File: src/rtl/reorder_buffer_if.sv
// Decoder/CDB/commit-side signal bundle of the reorder buffer.
// The ROB is the slave end; the decoder/CDB/retire consumers form the master end.
interface reorder_buffer_if #(
  parameter int ROB_WIDTH = 4,
  parameter int DATA_W    = 32
);
  logic                 in_assign_ena;
  logic [DATA_W-1:0]    in_inst;
  logic [4:0]           in_reg_rd;
  logic [DATA_W-1:0]    in_pc;
  logic                 in_predicted_taken;
  logic [ROB_WIDTH-1:0] out_assigned_tag;
  logic                 out_full;
  logic [ROB_WIDTH-1:0] in_query_tag1;
  logic [ROB_WIDTH-1:0] in_query_tag2;
  logic                 out_query_tag1_ready;
  logic                 out_query_tag2_ready;
  logic [DATA_W-1:0]    out_query_ready_value1;
  logic [DATA_W-1:0]    out_query_ready_value2;
  logic                 in_cdb_ena;
  logic [ROB_WIDTH-1:0] in_cdb_tag;
  logic [DATA_W-1:0]    in_cdb_value;
  logic                 in_cdb_taken;
  logic [DATA_W-1:0]    in_cdb_target;
  logic                 out_commit_ena;
  logic [4:0]           out_commit_rd;
  logic [DATA_W-1:0]    out_commit_value;
  logic [ROB_WIDTH-1:0] out_commit_tag;
  logic                 out_store_commit_ena;
  logic [ROB_WIDTH-1:0] out_store_commit_tag;
  logic                 out_rollback;
  logic [DATA_W-1:0]    out_correct_pc;
  logic                 out_bp_update_ena;
  logic [DATA_W-1:0]    out_bp_pc;
  logic                 out_bp_taken;

  modport slave (
    input  in_assign_ena, in_inst, in_reg_rd, in_pc, in_predicted_taken,
    input  in_query_tag1, in_query_tag2,
    input  in_cdb_ena, in_cdb_tag, in_cdb_value, in_cdb_taken, in_cdb_target,
    output out_assigned_tag, out_full,
    output out_query_tag1_ready, out_query_tag2_ready,
    output out_query_ready_value1, out_query_ready_value2,
    output out_commit_ena, out_commit_rd, out_commit_value, out_commit_tag,
    output out_store_commit_ena, out_store_commit_tag,
    output out_rollback, out_correct_pc,
    output out_bp_update_ena, out_bp_pc, out_bp_taken
  );

  modport master (
    output in_assign_ena, in_inst, in_reg_rd, in_pc, in_predicted_taken,
    output in_query_tag1, in_query_tag2,
    output in_cdb_ena, in_cdb_tag, in_cdb_value, in_cdb_taken, in_cdb_target,
    input  out_assigned_tag, out_full,
    input  out_query_tag1_ready, out_query_tag2_ready,
    input  out_query_ready_value1, out_query_ready_value2,
    input  out_commit_ena, out_commit_rd, out_commit_value, out_commit_tag,
    input  out_store_commit_ena, out_store_commit_tag,
    input  out_rollback, out_correct_pc,
    input  out_bp_update_ena, out_bp_pc, out_bp_taken
  );
endinterface

File: src/rtl/reorder_buffer.sv
// Circular reorder buffer: tag allocation, operand queries, CDB capture,
// in-order retirement and flush on branch mispredict / JALR.
module reorder_buffer #(
  parameter int ROB_WIDTH = 4,
  parameter int DATA_W    = 32
) (
  input logic              clk,
  input logic              rst,
  reorder_buffer_if.slave  rob
);
  localparam int DEPTH = 1 << ROB_WIDTH;
  typedef logic [ROB_WIDTH-1:0] tag_t;
  localparam tag_t CAP = tag_t'(DEPTH - 1);
  localparam logic [6:0] OP_STORE  = 7'b0100011;
  localparam logic [6:0] OP_BRANCH = 7'b1100011;
  localparam logic [6:0] OP_JALR   = 7'b1100111;

  tag_t             head_q, tail_q, count_q;
  logic [DEPTH-1:0] busy_q, ready_q;
  logic [DATA_W-1:0] inst_q   [DEPTH];
  logic [DATA_W-1:0] pc_q     [DEPTH];
  logic [DATA_W-1:0] value_q  [DEPTH];
  logic [DATA_W-1:0] target_q [DEPTH];
  logic [4:0]        rd_q     [DEPTH];
  logic [DEPTH-1:0]  pred_q, taken_q;

  logic              commit_ena_p1, store_ena_p1, rollback_p1, bp_ena_p1, bp_taken_p1;
  logic [4:0]        commit_rd_p1;
  logic [DATA_W-1:0] commit_value_p1, correct_pc_p1, bp_pc_p1;
  tag_t              commit_tag_p1, store_tag_p1;

  function automatic tag_t next_tag(input tag_t t);
    return (t == CAP) ? tag_t'(1) : t + tag_t'(1);
  endfunction

  // An allocated entry is ready if it already holds a result or the CDB writes it right now.
  function automatic logic query_ready(input tag_t t);
    logic cdb_hit;
    cdb_hit = rob.in_cdb_ena && (rob.in_cdb_tag == t);
    return (t != '0) && busy_q[t] && (ready_q[t] || cdb_hit);
  endfunction

  function automatic logic [DATA_W-1:0] query_value(input tag_t t);
    if (!query_ready(t))                            return '0;
    else if (rob.in_cdb_ena && rob.in_cdb_tag == t) return rob.in_cdb_value;
    else                                            return value_q[t];
  endfunction

  logic [6:0] head_op;
  logic       commit_fire, alloc_fire, cdb_fire, mispredict, rollback_fire;

  always_comb begin
    head_op       = inst_q[head_q][6:0];
    commit_fire   = (count_q != '0) && ready_q[head_q];
    alloc_fire    = rob.in_assign_ena && (count_q != CAP);
    cdb_fire      = rob.in_cdb_ena && (rob.in_cdb_tag != '0) && busy_q[rob.in_cdb_tag];
    mispredict    = taken_q[head_q] != pred_q[head_q];
    rollback_fire = commit_fire &&
                    (((head_op == OP_BRANCH) && mispredict) || (head_op == OP_JALR));
  end

  assign rob.out_assigned_tag       = tail_q;
  assign rob.out_full               = count_q >= (CAP - tag_t'(1));
  assign rob.out_query_tag1_ready   = query_ready(rob.in_query_tag1);
  assign rob.out_query_tag2_ready   = query_ready(rob.in_query_tag2);
  assign rob.out_query_ready_value1 = query_value(rob.in_query_tag1);
  assign rob.out_query_ready_value2 = query_value(rob.in_query_tag2);

  // Entry payload: no reset, validity is tracked by busy_q/ready_q.
  always_ff @(posedge clk) begin
    if (alloc_fire) begin
      inst_q[tail_q] <= rob.in_inst;
      rd_q[tail_q]   <= rob.in_reg_rd;
      pc_q[tail_q]   <= rob.in_pc;
      pred_q[tail_q] <= rob.in_predicted_taken;
    end
    if (cdb_fire) begin
      value_q[rob.in_cdb_tag]  <= rob.in_cdb_value;
      taken_q[rob.in_cdb_tag]  <= rob.in_cdb_taken;
      target_q[rob.in_cdb_tag] <= rob.in_cdb_target;
    end
  end

  // Pointer/status state and the registered commit-stage outputs.
  always_ff @(posedge clk or posedge rst) begin
    if (rst) begin
      head_q          <= tag_t'(1);
      tail_q          <= tag_t'(1);
      count_q         <= '0;
      busy_q          <= '0;
      ready_q         <= '0;
      commit_ena_p1   <= 1'b0;
      commit_rd_p1    <= '0;
      commit_value_p1 <= '0;
      commit_tag_p1   <= '0;
      store_ena_p1    <= 1'b0;
      store_tag_p1    <= '0;
      rollback_p1     <= 1'b0;
      correct_pc_p1   <= '0;
      bp_ena_p1       <= 1'b0;
      bp_pc_p1        <= '0;
      bp_taken_p1     <= 1'b0;
    end else begin
      commit_ena_p1   <= commit_fire && (head_op != OP_STORE) && (head_op != OP_BRANCH) &&
                         (rd_q[head_q] != 5'd0);
      commit_rd_p1    <= commit_fire ? rd_q[head_q] : 5'd0;
      commit_value_p1 <= commit_fire ? value_q[head_q] : '0;
      commit_tag_p1   <= commit_fire ? head_q : '0;
      store_ena_p1    <= commit_fire && (head_op == OP_STORE);
      store_tag_p1    <= (commit_fire && (head_op == OP_STORE)) ? head_q : '0;
      bp_ena_p1       <= commit_fire && (head_op == OP_BRANCH);
      bp_pc_p1        <= (commit_fire && (head_op == OP_BRANCH)) ? pc_q[head_q] : '0;
      bp_taken_p1     <= commit_fire && (head_op == OP_BRANCH) && taken_q[head_q];
      rollback_p1     <= rollback_fire;
      if (!rollback_fire)       correct_pc_p1 <= '0;
      else if (head_op == OP_JALR || taken_q[head_q]) correct_pc_p1 <= target_q[head_q];
      else                      correct_pc_p1 <= pc_q[head_q] + DATA_W'(4);

      if (rollback_fire) begin
        head_q  <= tag_t'(1);
        tail_q  <= tag_t'(1);
        count_q <= '0;
        busy_q  <= '0;
        ready_q <= '0;
      end else begin
        if (cdb_fire) ready_q[rob.in_cdb_tag] <= 1'b1;
        if (commit_fire) begin
          head_q          <= next_tag(head_q);
          busy_q[head_q]  <= 1'b0;
          ready_q[head_q] <= 1'b0;
        end
        if (alloc_fire) begin
          tail_q          <= next_tag(tail_q);
          busy_q[tail_q]  <= 1'b1;
          ready_q[tail_q] <= 1'b0;
        end
        count_q <= count_q + tag_t'(alloc_fire) - tag_t'(commit_fire);
      end
    end
  end

  assign rob.out_commit_ena       = commit_ena_p1;
  assign rob.out_commit_rd        = commit_rd_p1;
  assign rob.out_commit_value     = commit_value_p1;
  assign rob.out_commit_tag       = commit_tag_p1;
  assign rob.out_store_commit_ena = store_ena_p1;
  assign rob.out_store_commit_tag = store_tag_p1;
  assign rob.out_rollback         = rollback_p1;
  assign rob.out_correct_pc       = correct_pc_p1;
  assign rob.out_bp_update_ena    = bp_ena_p1;
  assign rob.out_bp_pc            = bp_pc_p1;
  assign rob.out_bp_taken         = bp_taken_p1;
endmodule

File: src/flat_wrapper.sv
// flat-port wrapper written by rule: the top's interface ports become plain ports
module reorder_buffer_flat 
#(
  parameter int ROB_WIDTH = 4,
  parameter int DATA_W    = 32
)
  (clk, rst, rob_in_assign_ena, rob_in_inst, rob_in_reg_rd, rob_in_pc, rob_in_predicted_taken, rob_in_query_tag1, rob_in_query_tag2, rob_in_cdb_ena, rob_in_cdb_tag, rob_in_cdb_value, rob_in_cdb_taken, rob_in_cdb_target, rob_out_assigned_tag, rob_out_full, rob_out_query_tag1_ready, rob_out_query_tag2_ready, rob_out_query_ready_value1, rob_out_query_ready_value2, rob_out_commit_ena, rob_out_commit_rd, rob_out_commit_value, rob_out_commit_tag, rob_out_store_commit_ena, rob_out_store_commit_tag, rob_out_rollback, rob_out_correct_pc, rob_out_bp_update_ena, rob_out_bp_pc, rob_out_bp_taken);
  reorder_buffer_if #(.ROB_WIDTH(ROB_WIDTH), .DATA_W(DATA_W)) rob_i ();
  input logic clk;
  input logic rst;
  input wire logic [$bits(rob_i.in_assign_ena)-1:0] rob_in_assign_ena;
  input wire logic [$bits(rob_i.in_inst)-1:0] rob_in_inst;
  input wire logic [$bits(rob_i.in_reg_rd)-1:0] rob_in_reg_rd;
  input wire logic [$bits(rob_i.in_pc)-1:0] rob_in_pc;
  input wire logic [$bits(rob_i.in_predicted_taken)-1:0] rob_in_predicted_taken;
  input wire logic [$bits(rob_i.in_query_tag1)-1:0] rob_in_query_tag1;
  input wire logic [$bits(rob_i.in_query_tag2)-1:0] rob_in_query_tag2;
  input wire logic [$bits(rob_i.in_cdb_ena)-1:0] rob_in_cdb_ena;
  input wire logic [$bits(rob_i.in_cdb_tag)-1:0] rob_in_cdb_tag;
  input wire logic [$bits(rob_i.in_cdb_value)-1:0] rob_in_cdb_value;
  input wire logic [$bits(rob_i.in_cdb_taken)-1:0] rob_in_cdb_taken;
  input wire logic [$bits(rob_i.in_cdb_target)-1:0] rob_in_cdb_target;
  output wire logic [$bits(rob_i.out_assigned_tag)-1:0] rob_out_assigned_tag;
  output wire logic [$bits(rob_i.out_full)-1:0] rob_out_full;
  output wire logic [$bits(rob_i.out_query_tag1_ready)-1:0] rob_out_query_tag1_ready;
  output wire logic [$bits(rob_i.out_query_tag2_ready)-1:0] rob_out_query_tag2_ready;
  output wire logic [$bits(rob_i.out_query_ready_value1)-1:0] rob_out_query_ready_value1;
  output wire logic [$bits(rob_i.out_query_ready_value2)-1:0] rob_out_query_ready_value2;
  output wire logic [$bits(rob_i.out_commit_ena)-1:0] rob_out_commit_ena;
  output wire logic [$bits(rob_i.out_commit_rd)-1:0] rob_out_commit_rd;
  output wire logic [$bits(rob_i.out_commit_value)-1:0] rob_out_commit_value;
  output wire logic [$bits(rob_i.out_commit_tag)-1:0] rob_out_commit_tag;
  output wire logic [$bits(rob_i.out_store_commit_ena)-1:0] rob_out_store_commit_ena;
  output wire logic [$bits(rob_i.out_store_commit_tag)-1:0] rob_out_store_commit_tag;
  output wire logic [$bits(rob_i.out_rollback)-1:0] rob_out_rollback;
  output wire logic [$bits(rob_i.out_correct_pc)-1:0] rob_out_correct_pc;
  output wire logic [$bits(rob_i.out_bp_update_ena)-1:0] rob_out_bp_update_ena;
  output wire logic [$bits(rob_i.out_bp_pc)-1:0] rob_out_bp_pc;
  output wire logic [$bits(rob_i.out_bp_taken)-1:0] rob_out_bp_taken;
  assign rob_i.in_assign_ena = rob_in_assign_ena;
  assign rob_i.in_inst = rob_in_inst;
  assign rob_i.in_reg_rd = rob_in_reg_rd;
  assign rob_i.in_pc = rob_in_pc;
  assign rob_i.in_predicted_taken = rob_in_predicted_taken;
  assign rob_i.in_query_tag1 = rob_in_query_tag1;
  assign rob_i.in_query_tag2 = rob_in_query_tag2;
  assign rob_i.in_cdb_ena = rob_in_cdb_ena;
  assign rob_i.in_cdb_tag = rob_in_cdb_tag;
  assign rob_i.in_cdb_value = rob_in_cdb_value;
  assign rob_i.in_cdb_taken = rob_in_cdb_taken;
  assign rob_i.in_cdb_target = rob_in_cdb_target;
  assign rob_out_assigned_tag = rob_i.out_assigned_tag;
  assign rob_out_full = rob_i.out_full;
  assign rob_out_query_tag1_ready = rob_i.out_query_tag1_ready;
  assign rob_out_query_tag2_ready = rob_i.out_query_tag2_ready;
  assign rob_out_query_ready_value1 = rob_i.out_query_ready_value1;
  assign rob_out_query_ready_value2 = rob_i.out_query_ready_value2;
  assign rob_out_commit_ena = rob_i.out_commit_ena;
  assign rob_out_commit_rd = rob_i.out_commit_rd;
  assign rob_out_commit_value = rob_i.out_commit_value;
  assign rob_out_commit_tag = rob_i.out_commit_tag;
  assign rob_out_store_commit_ena = rob_i.out_store_commit_ena;
  assign rob_out_store_commit_tag = rob_i.out_store_commit_tag;
  assign rob_out_rollback = rob_i.out_rollback;
  assign rob_out_correct_pc = rob_i.out_correct_pc;
  assign rob_out_bp_update_ena = rob_i.out_bp_update_ena;
  assign rob_out_bp_pc = rob_i.out_bp_pc;
  assign rob_out_bp_taken = rob_i.out_bp_taken;
  reorder_buffer #(.ROB_WIDTH(ROB_WIDTH), .DATA_W(DATA_W)) u_core (.clk(clk), .rst(rst), .rob(rob_i));
endmodule
File: config.mk
export PLATFORM = asap7
export DESIGN_NAME = reorder_buffer_flat
export DESIGN_NICKNAME = d
export VERILOG_FILES = /design/src/rtl/reorder_buffer_if.sv /design/src/rtl/reorder_buffer.sv /design/src/flat_wrapper.sv
export SDC_FILE = /design/constraint.sdc
export NUM_CORES = 2
export LEC_CHECK = 0
export ABC_AREA = 1
export BUFFER_PORTS_ARGS = -buffer_cell BUFx2_ASAP7_75t_R
export CAP_MARGIN = 10
export CELL_PAD_IN_SITES_DETAIL_PLACEMENT = 0
export CELL_PAD_IN_SITES_GLOBAL_PLACEMENT = 1
export CORE_UTILIZATION = 45
export CORNER = BC
export CTS_CLUSTER_DIAMETER = 40
export DETAILED_ROUTE_END_ITERATION = 12
export PLACE_DENSITY = 0.77
export SLEW_MARGIN = 20
export SYNTH_ARGS = -nofsm -noshare
export SYNTH_HDL_FRONTEND = slang
export SYNTH_SLANG_ARGS = --single-unit
export TNS_END_PERCENT = 5
File: constraint.sdc
# times in ps, capacitances in fF
create_clock -name clk -period 610 [get_ports clk]
set_clock_uncertainty 20 [all_clocks]
set_input_delay 30.5 -clock clk [delete_from_list [all_inputs] [get_ports clk]]
set_output_delay 30.5 -clock clk [all_outputs]
set_load 0.5 [all_outputs]
**After elaboration in Yosys (flattened, before gate mapping)**

Memory sizes are Yosys's and may differ from the RTL's.
Cells that the tools add are included.

- Bits in registers: 190
- Bits in writable memories: 2128
- Input bits: 151
- Output and inout port bits: 185
- Memories: 5

- Add/subtract/negate cells: 5
- Magnitude comparators: 9
- Eq/ne operators: 11
- Muxes and demuxes: 56
- Bitwise logic cells: 7
- Reductions and logical operators: 32

Memory list:

| memory | depth | bits a word | read ports | clocked after memory_dff | write ports | RTL line | RTL |
|---|---|---|---|---|---|---|---|
| u_core.inst_q | 16 | 32 | 1 | 0 | 1 | reorder_buffer.sv:20 | `logic [DATA_W-1:0] inst_q [DEPTH];` |
| u_core.pc_q | 16 | 32 | 1 | 0 | 1 | reorder_buffer.sv:21 | `logic [DATA_W-1:0] pc_q [DEPTH];` |
| u_core.target_q | 16 | 32 | 1 | 0 | 1 | reorder_buffer.sv:23 | `logic [DATA_W-1:0] target_q [DEPTH];` |
| u_core.value_q | 16 | 32 | 3 | 0 | 1 | reorder_buffer.sv:22 | `logic [DATA_W-1:0] value_q [DEPTH];` |
| u_core.rd_q | 16 | 5 | 1 | 0 | 1 | reorder_buffer.sv:24 | `logic [4:0] rd_q [DEPTH];` |

Operators by type and width:

| cell | number |
|---|---|
| 2-to-1 mux 32 bit | 8 |
| 2-to-1 mux 16 bit | 10 |
| bitwise AND 16 bit | 3 |
| 2-to-1 mux 4 bit | 9 |
| adder 32 x 3 -> 32 bit (second input constant) | 1 |
| binary-select mux 1 bit (select 4 bit) | 8 |
| bitwise mux 16 bit | 2 |
| NOT 16 bit | 2 |
| bitwise OR 16 bit | 2 |
| less-than comparator 4 x 5 -> 1 bit (second input constant) | 5 |
| logical AND 1 bit | 21 |
| nonzero test 4 bit | 4 |
| 2-to-1 mux 1 bit | 15 |
| equality test 7 bit (second input constant) | 2 |
| demux 1 bit (select 4 bit) | 3 |
| greater-or-equal comparator 4 x 1 -> 1 bit (second input constant) | 3 |
| adder 4 x 1 -> 4 bit (second input constant) | 2 |
| equality test 4 bit | 2 |
| equality test 4 bit (second input constant) | 2 |
| equality test 7 x 6 -> 1 bit (second input constant) | 1 |
| inequality test 7 x 6 -> 1 bit (second input constant) | 1 |
| inequality test 7 bit (second input constant) | 1 |
| 2-to-1 mux 5 bit | 1 |
| nonzero test 5 bit | 1 |
| 7 further kinds | 11 |

**Longest topological paths before layout**

- Word-level depth: 13
- Gate-level depth with buffers: 18
- Depth with buffers taken out: 15

**Least setup slack after synthesis**

Ideal clock, no wire load.

- Path type: register to register
- Start: register u_core.head_q[1]
- End: register u_core.count_q[1]
- Library setup time: 14.7 ps
- Arrival: 290.7 ps
- Required time: 575.3 ps
- Setup slack: 284.7 ps
- Stages on the path, launching flop included: 17
- Period minus slack after synthesis: 325.3 ps
- Path through: DFFASRHQNx1 > BUFx6f > INVx2 > NOR2x1 > BUFx2 > AO22x1 > OA21x2 > NOR2x1 > NAND2x1 > NAND2x1 > BUFx6f > NOR2x2 > INVx1 > NAND2x1 > NAND2x1 > FAx1 > AND2x2

- Longest elaborated chain between the ends: 7
- Elaborated cells between the ends (all ways): 16

Ends and longest elaborated chain:

| what | RTL line | RTL |
|---|---|---|
| start: declaration | reorder_buffer.sv:18 | `tag_t head_q, tail_q, count_q;` |
| start signal: assignment | reorder_buffer.sv:87 | `head_q <= tag_t'(1);` |
| start signal: assignment | reorder_buffer.sv:120 | `head_q <= tag_t'(1);` |
| start signal: assignment | reorder_buffer.sv:128 | `head_q <= next_tag(head_q);` |
| parallel branches: the longest is 6 deep, another holds subtractor 4 x 1 -> 4 bit | - |  |
| 2-to-1 mux 4 bit * | reorder_buffer.sv:119 | `if (rollback_fire) begin` |
| end signal: assignment | reorder_buffer.sv:137 | `count_q <= count_q + tag_t'(alloc_fire) - tag_t'(commit_fire);` |
| end: declaration | reorder_buffer.sv:18 |  |

Mark *: on every way between the ends. The select of a mux whose other input is x is not followed.
A chain may end at the register's enable or synchronous reset.

**Worst setup path after layout**

- Start: input port rob_in_query_tag2[1]
- End: output port rob_out_query_ready_value2[28]

- Longest elaborated chain between the ends: 5
- Elaborated cells between the ends (all ways): 13

Ends and longest elaborated chain:

| what | RTL line | RTL |
|---|---|---|
| start: declaration | flat_wrapper.sv:17 | `input wire logic [$bits(rob_i.in_query_tag2)-1:0] rob_in_query_tag2;` |
| binary-select mux 1 bit (select 4 bit) / equality test 4 bit (equally long branches) | reorder_buffer.sv:40, reorder_buffer.sv:39, reorder_buffer.sv:45 |  |
| 2-to-1 mux 1 bit (not written as such) / logical AND 1 bit (equally long branches) | reorder_buffer.sv:40, reorder_buffer.sv:39, reorder_buffer.sv:45 |  |
| logical AND 1 bit / logical OR 1 bit (equally long branches) | reorder_buffer.sv:40 | `return (t != '0) && busy_q[t] && (ready_q[t] \|\| cdb_hit);` |
| logical AND 1 bit | reorder_buffer.sv:40 |  |
| 2-to-1 mux 32 bit * | reorder_buffer.sv:44 | `if (!query_ready(t)) return '0;` |
| end: declaration | flat_wrapper.sv:28 | `output wire logic [$bits(rob_i.out_query_ready_value2)-1:0] rob_out_query_ready_value2;` |

Mark *: on every way between the ends. The rest lies on a longest branch, timed or not. The select of a mux whose other input is x is not followed.

==> metrics.txt <==
outcome complete, but fails checks; failing checks slew limit; Core Footprint ~3100 um2; DRT iter0 DRCs 2,887; drt first pass iters 5; XOR/XNOR Fraction of Synth Area 0.00194; register area share after synthesis 0.391; DR vias/cell 8.49; dpl cell area approximately 1400 um2; P_int about 13 mW; hold path endpoint u_core.pc_q[5][31]; # Max-Cap Violations 0; Synth Cell Area ~1400 um2; min cycle time layout 571 ps; P_sw 5.69 mW; Leak 912 nW; Switching Share 0.302; Layout Nets 12,500; Cells after Synth 11,600; R2R Setup Slk 42 ps; pin count of the biggest net entering global routing between 100 and 150; CP Class in -> out; Setup TNS Final 0 ps; r2r worst-path depth 12; CP max FO 35; combinational family with the most area after synthesis compound AO/OA/AOI/OAI gates; vias in the first global route about 97,000; hpwl dp 23,900 um; M3 wire length 20,800 um; ANT cells 0; drt total wl 42,200 um; synthesized-area fraction occupied by adder cells 0.000144; Post-Place Cells 11,900; first-pass GRT wire length 60,000 um; clock latency at the later pin of the worst-skew pair approximately 110 ps; Logic pwr share 0.307; share of cells above drive strength 1 0.219; CTS H-tree depth 3; data required time at the worst endpoint 560 ps; Top Ports 336; Post-Layout Cell Count about 13,000; Clock Path Buffers 4; initial core utilization 0.452; Area Overhead vs Synth 8.79%; CTS sink count 1,853; Worst-Margin Slew between 400 and 500 ps; filler cell count 16,200; arrival time at the worst endpoint ~520 ps; Syn Area/Cell about 0.12 um2; clock slew at reported path FFs 14 ps; GPL Wtd Cong between 0.5 and 0.6; most frequent cells in the layout 2,121 x AO21x1, 1,958 x NOR2x1, 1,695 x DFFHQNx1, 1,350 x BUFx2, 1,311 x INVx1; grt total ovfl 0; final setup violation count 0; CP Cell Sequence BUFx2, NOR2x2, INVx1, OA21x2, OA211x2, NOR2x1, OAI21x1, OAI21x1, INVx2, NOR2x1, BUFx2; Worst slew margin -0.314; Final Hold Viols 0; Compound-Gate Fraction of Synth Area 0.316; Power Density 12,200 nW/um2; part of the power in the clock network 0.237; Critical Path Max Stage Delay 93 ps; Detail Route Antenna Nets 0; post-synthesis simple-gate area fraction 0.194; Yosys Warn Count 4; Register Area 554 um2; CP Capture Type output pin; post-route clock period utilization 0.935; wl on M2 14,800 um; WL M4 between 5000 and 6000 um; most common cell after layout, fill and taps aside AO21x1; hold path startpoint rob_in_pc[31]; part of the power in registers 0.456; final routed DRC violation total 0; Final Power 18.8 mW; Synth Register Bits about 1,900; pins over their slew limit 61; CTS buffer count 102; Netlist cell types between 40 and 50; Rows 207; footprint of the multi-input gates 726 um2; die extent in x 58.1 um; Peak Freq between 1500 and 2000 MHz; Worst setup SP type primary input; r2r startpoint u_core.head_q[1]; CTS resizes 0; WHS 13.6 ps; RSZ-0062 raised after global routing false; Worst path slowest cell INVx1; Total Die Area 3380 um2; RR Endpoint u_core.rob.out_correct_pc[19]; hold path cells 9; post-DR wirelength/cell between 3 and 4 um; CTS tree built; fin area ~1500 um2; VDD IR max 5160 uV; Hold Path Class in -> reg; port bufs 310; routed vias 111,000; Die H ~58 um; CTS Root Cell BUFx16f; gr usage total 0.145
## state kept, by name, summed over array words and instances, names as in the netlist, 16 cells and up
signal / count
u_core.inst_q: 112
u_core.pc_q: 512
u_core.rd_q: 80
u_core.pred_q: 16
u_core.rob.out_correct_pc: 32
u_core.rob.out_bp_pc: 32
u_core.target_q: 480
u_core.rob.out_commit_value: 32
u_core.busy_q: 16
u_core.value_q: 480
u_core.ready_q: 16
## logic make-up (layout without fill, tap and decap cells)
logic type / Yosys count / in the layout
AND/OR/NAND/NOR: 3101 / 3101
buffers and inverters: 2359 / 3032
other: 1 / 158
adder cells (fa/ha/maj): 1 / 1
AO/OA/AOI/OAI: 4301 / 4301
XOR/XNOR: 17 / 17
flip-flops: 1853 / 1853
## what timing repair did
item	in CTS	in global routing
hold endpoints to repair	1866	0
hold buffers	1019	0
setup buffers	0	0
## cell type report
cell class	count	area share
multi-input combinational	7420	0.471
sequential	1853	0.360
timing repair buffer	1513	0.0769
inverter	1332	0.0382
clock buffer	166	0.0359
tap	623	0.0118
tie	158	0.00449
clock inverter	21	0.00174
## metrics by stage
step / util / setup slack [ps]
final: 0.492 / 39.5
after global routing: 0.492 / 24.4
after CTS: 0.492 / 42.3
after detailed placement: 0.449 / 42.4
after global placement: 0.449 / 48.2
after floorplan: - / 148
## layer usage
metal	part of all wire	global-route usage
M7	0	0
M3	0.49	0.307
M5	0.028	0.0248
M4	0.13	0.0345
M6	0.00031	0
M2	0.35	0.335
## how the worst max path moves through the flow
stage	from	endpoint	slack [ps]	cells past startpoint
after CTS	rob_in_query_tag2[1]	rob_out_query_ready_value2[28]	42	11
final	rob_in_query_tag2[1]	rob_out_query_ready_value2[28]	39	11
after floorplan	rst	u_core.head_q[0]	148	1
after global placement	rob_in_query_tag2[1]	rob_out_query_ready_value2[26]	48	11
after detailed placement	rob_in_query_tag2[1]	rob_out_query_ready_value2[28]	42	11
after global routing	rob_in_query_tag2[1]	rob_out_query_ready_value2[28]	24	11
## Yosys cell counts, drive strengths merged
| library cell | instances | area [um2] |
|---|---|---|
| AO21 | 2121 | 186 |
| OA211 | 212 | 24.7 |
| NOR3 | 10 | 1.74 |
| AOI211 | 17 | 2.97 |
| AO22 | 147 | 19.3 |
| OAI21 | 335 | 39.1 |
| AOI21 | 321 | 37.4 |
| INV | 1332 | 58.5 |
| NAND3 | 16 | 2.57 |
| OR2 | 7 | 0.612 |
| AOI22 | 61 | 8.89 |
| OA21 | 636 | 64.9 |
| AND4 | 2 | 0.204 |
| AOI221 | 27 | 5.51 |
| AO221 | 287 | 41.8 |
| BUF | 1027 | 78.8 |
| OR3 | 6 | 0.525 |
| XOR2 | 13 | 2.10 |
| DFFASRHQN | 158 | 59.9 |
| AND2 | 92 | 8.11 |
| OA22 | 7 | 1.02 |
| AO32 | 96 | 11.2 |
| OAI22 | 34 | 4.96 |
| DFFHQN | 1695 | 494 |
| AND3 | 306 | 27.0 |
| XNOR2 | 4 | 0.642 |
| FA | 1 | 0.204 |
| NAND2 | 690 | 60.8 |
| NOR2 | 1969 | 173 |
| OR4 | 3 | 0.306 |
| TIEHI | 1 | 0.0437 |
## power groups by stage
stage | clock network (mW) | registers, mW | logic [mW]
2_1_floorplan | 0 | 8.64 | 4.79
3_3_place_gp | 0 | 8.72 | 5.27
3_5_place_dp | 0 | 8.74 | 5.34
4_1_cts | 4.46 | 8.59 | 5.72
5_1_grt | 4.58 | 8.66 | 6.02
6_report | 4.45 | 8.59 | 5.78
## worst max-delay path: cells and delay by family
kind / cells / cell delay, ps
simple gates: 3 / 95
buf+inv: 4 / 230
compound gates: 4 / 114
Power figures use the tool's default switching activity.
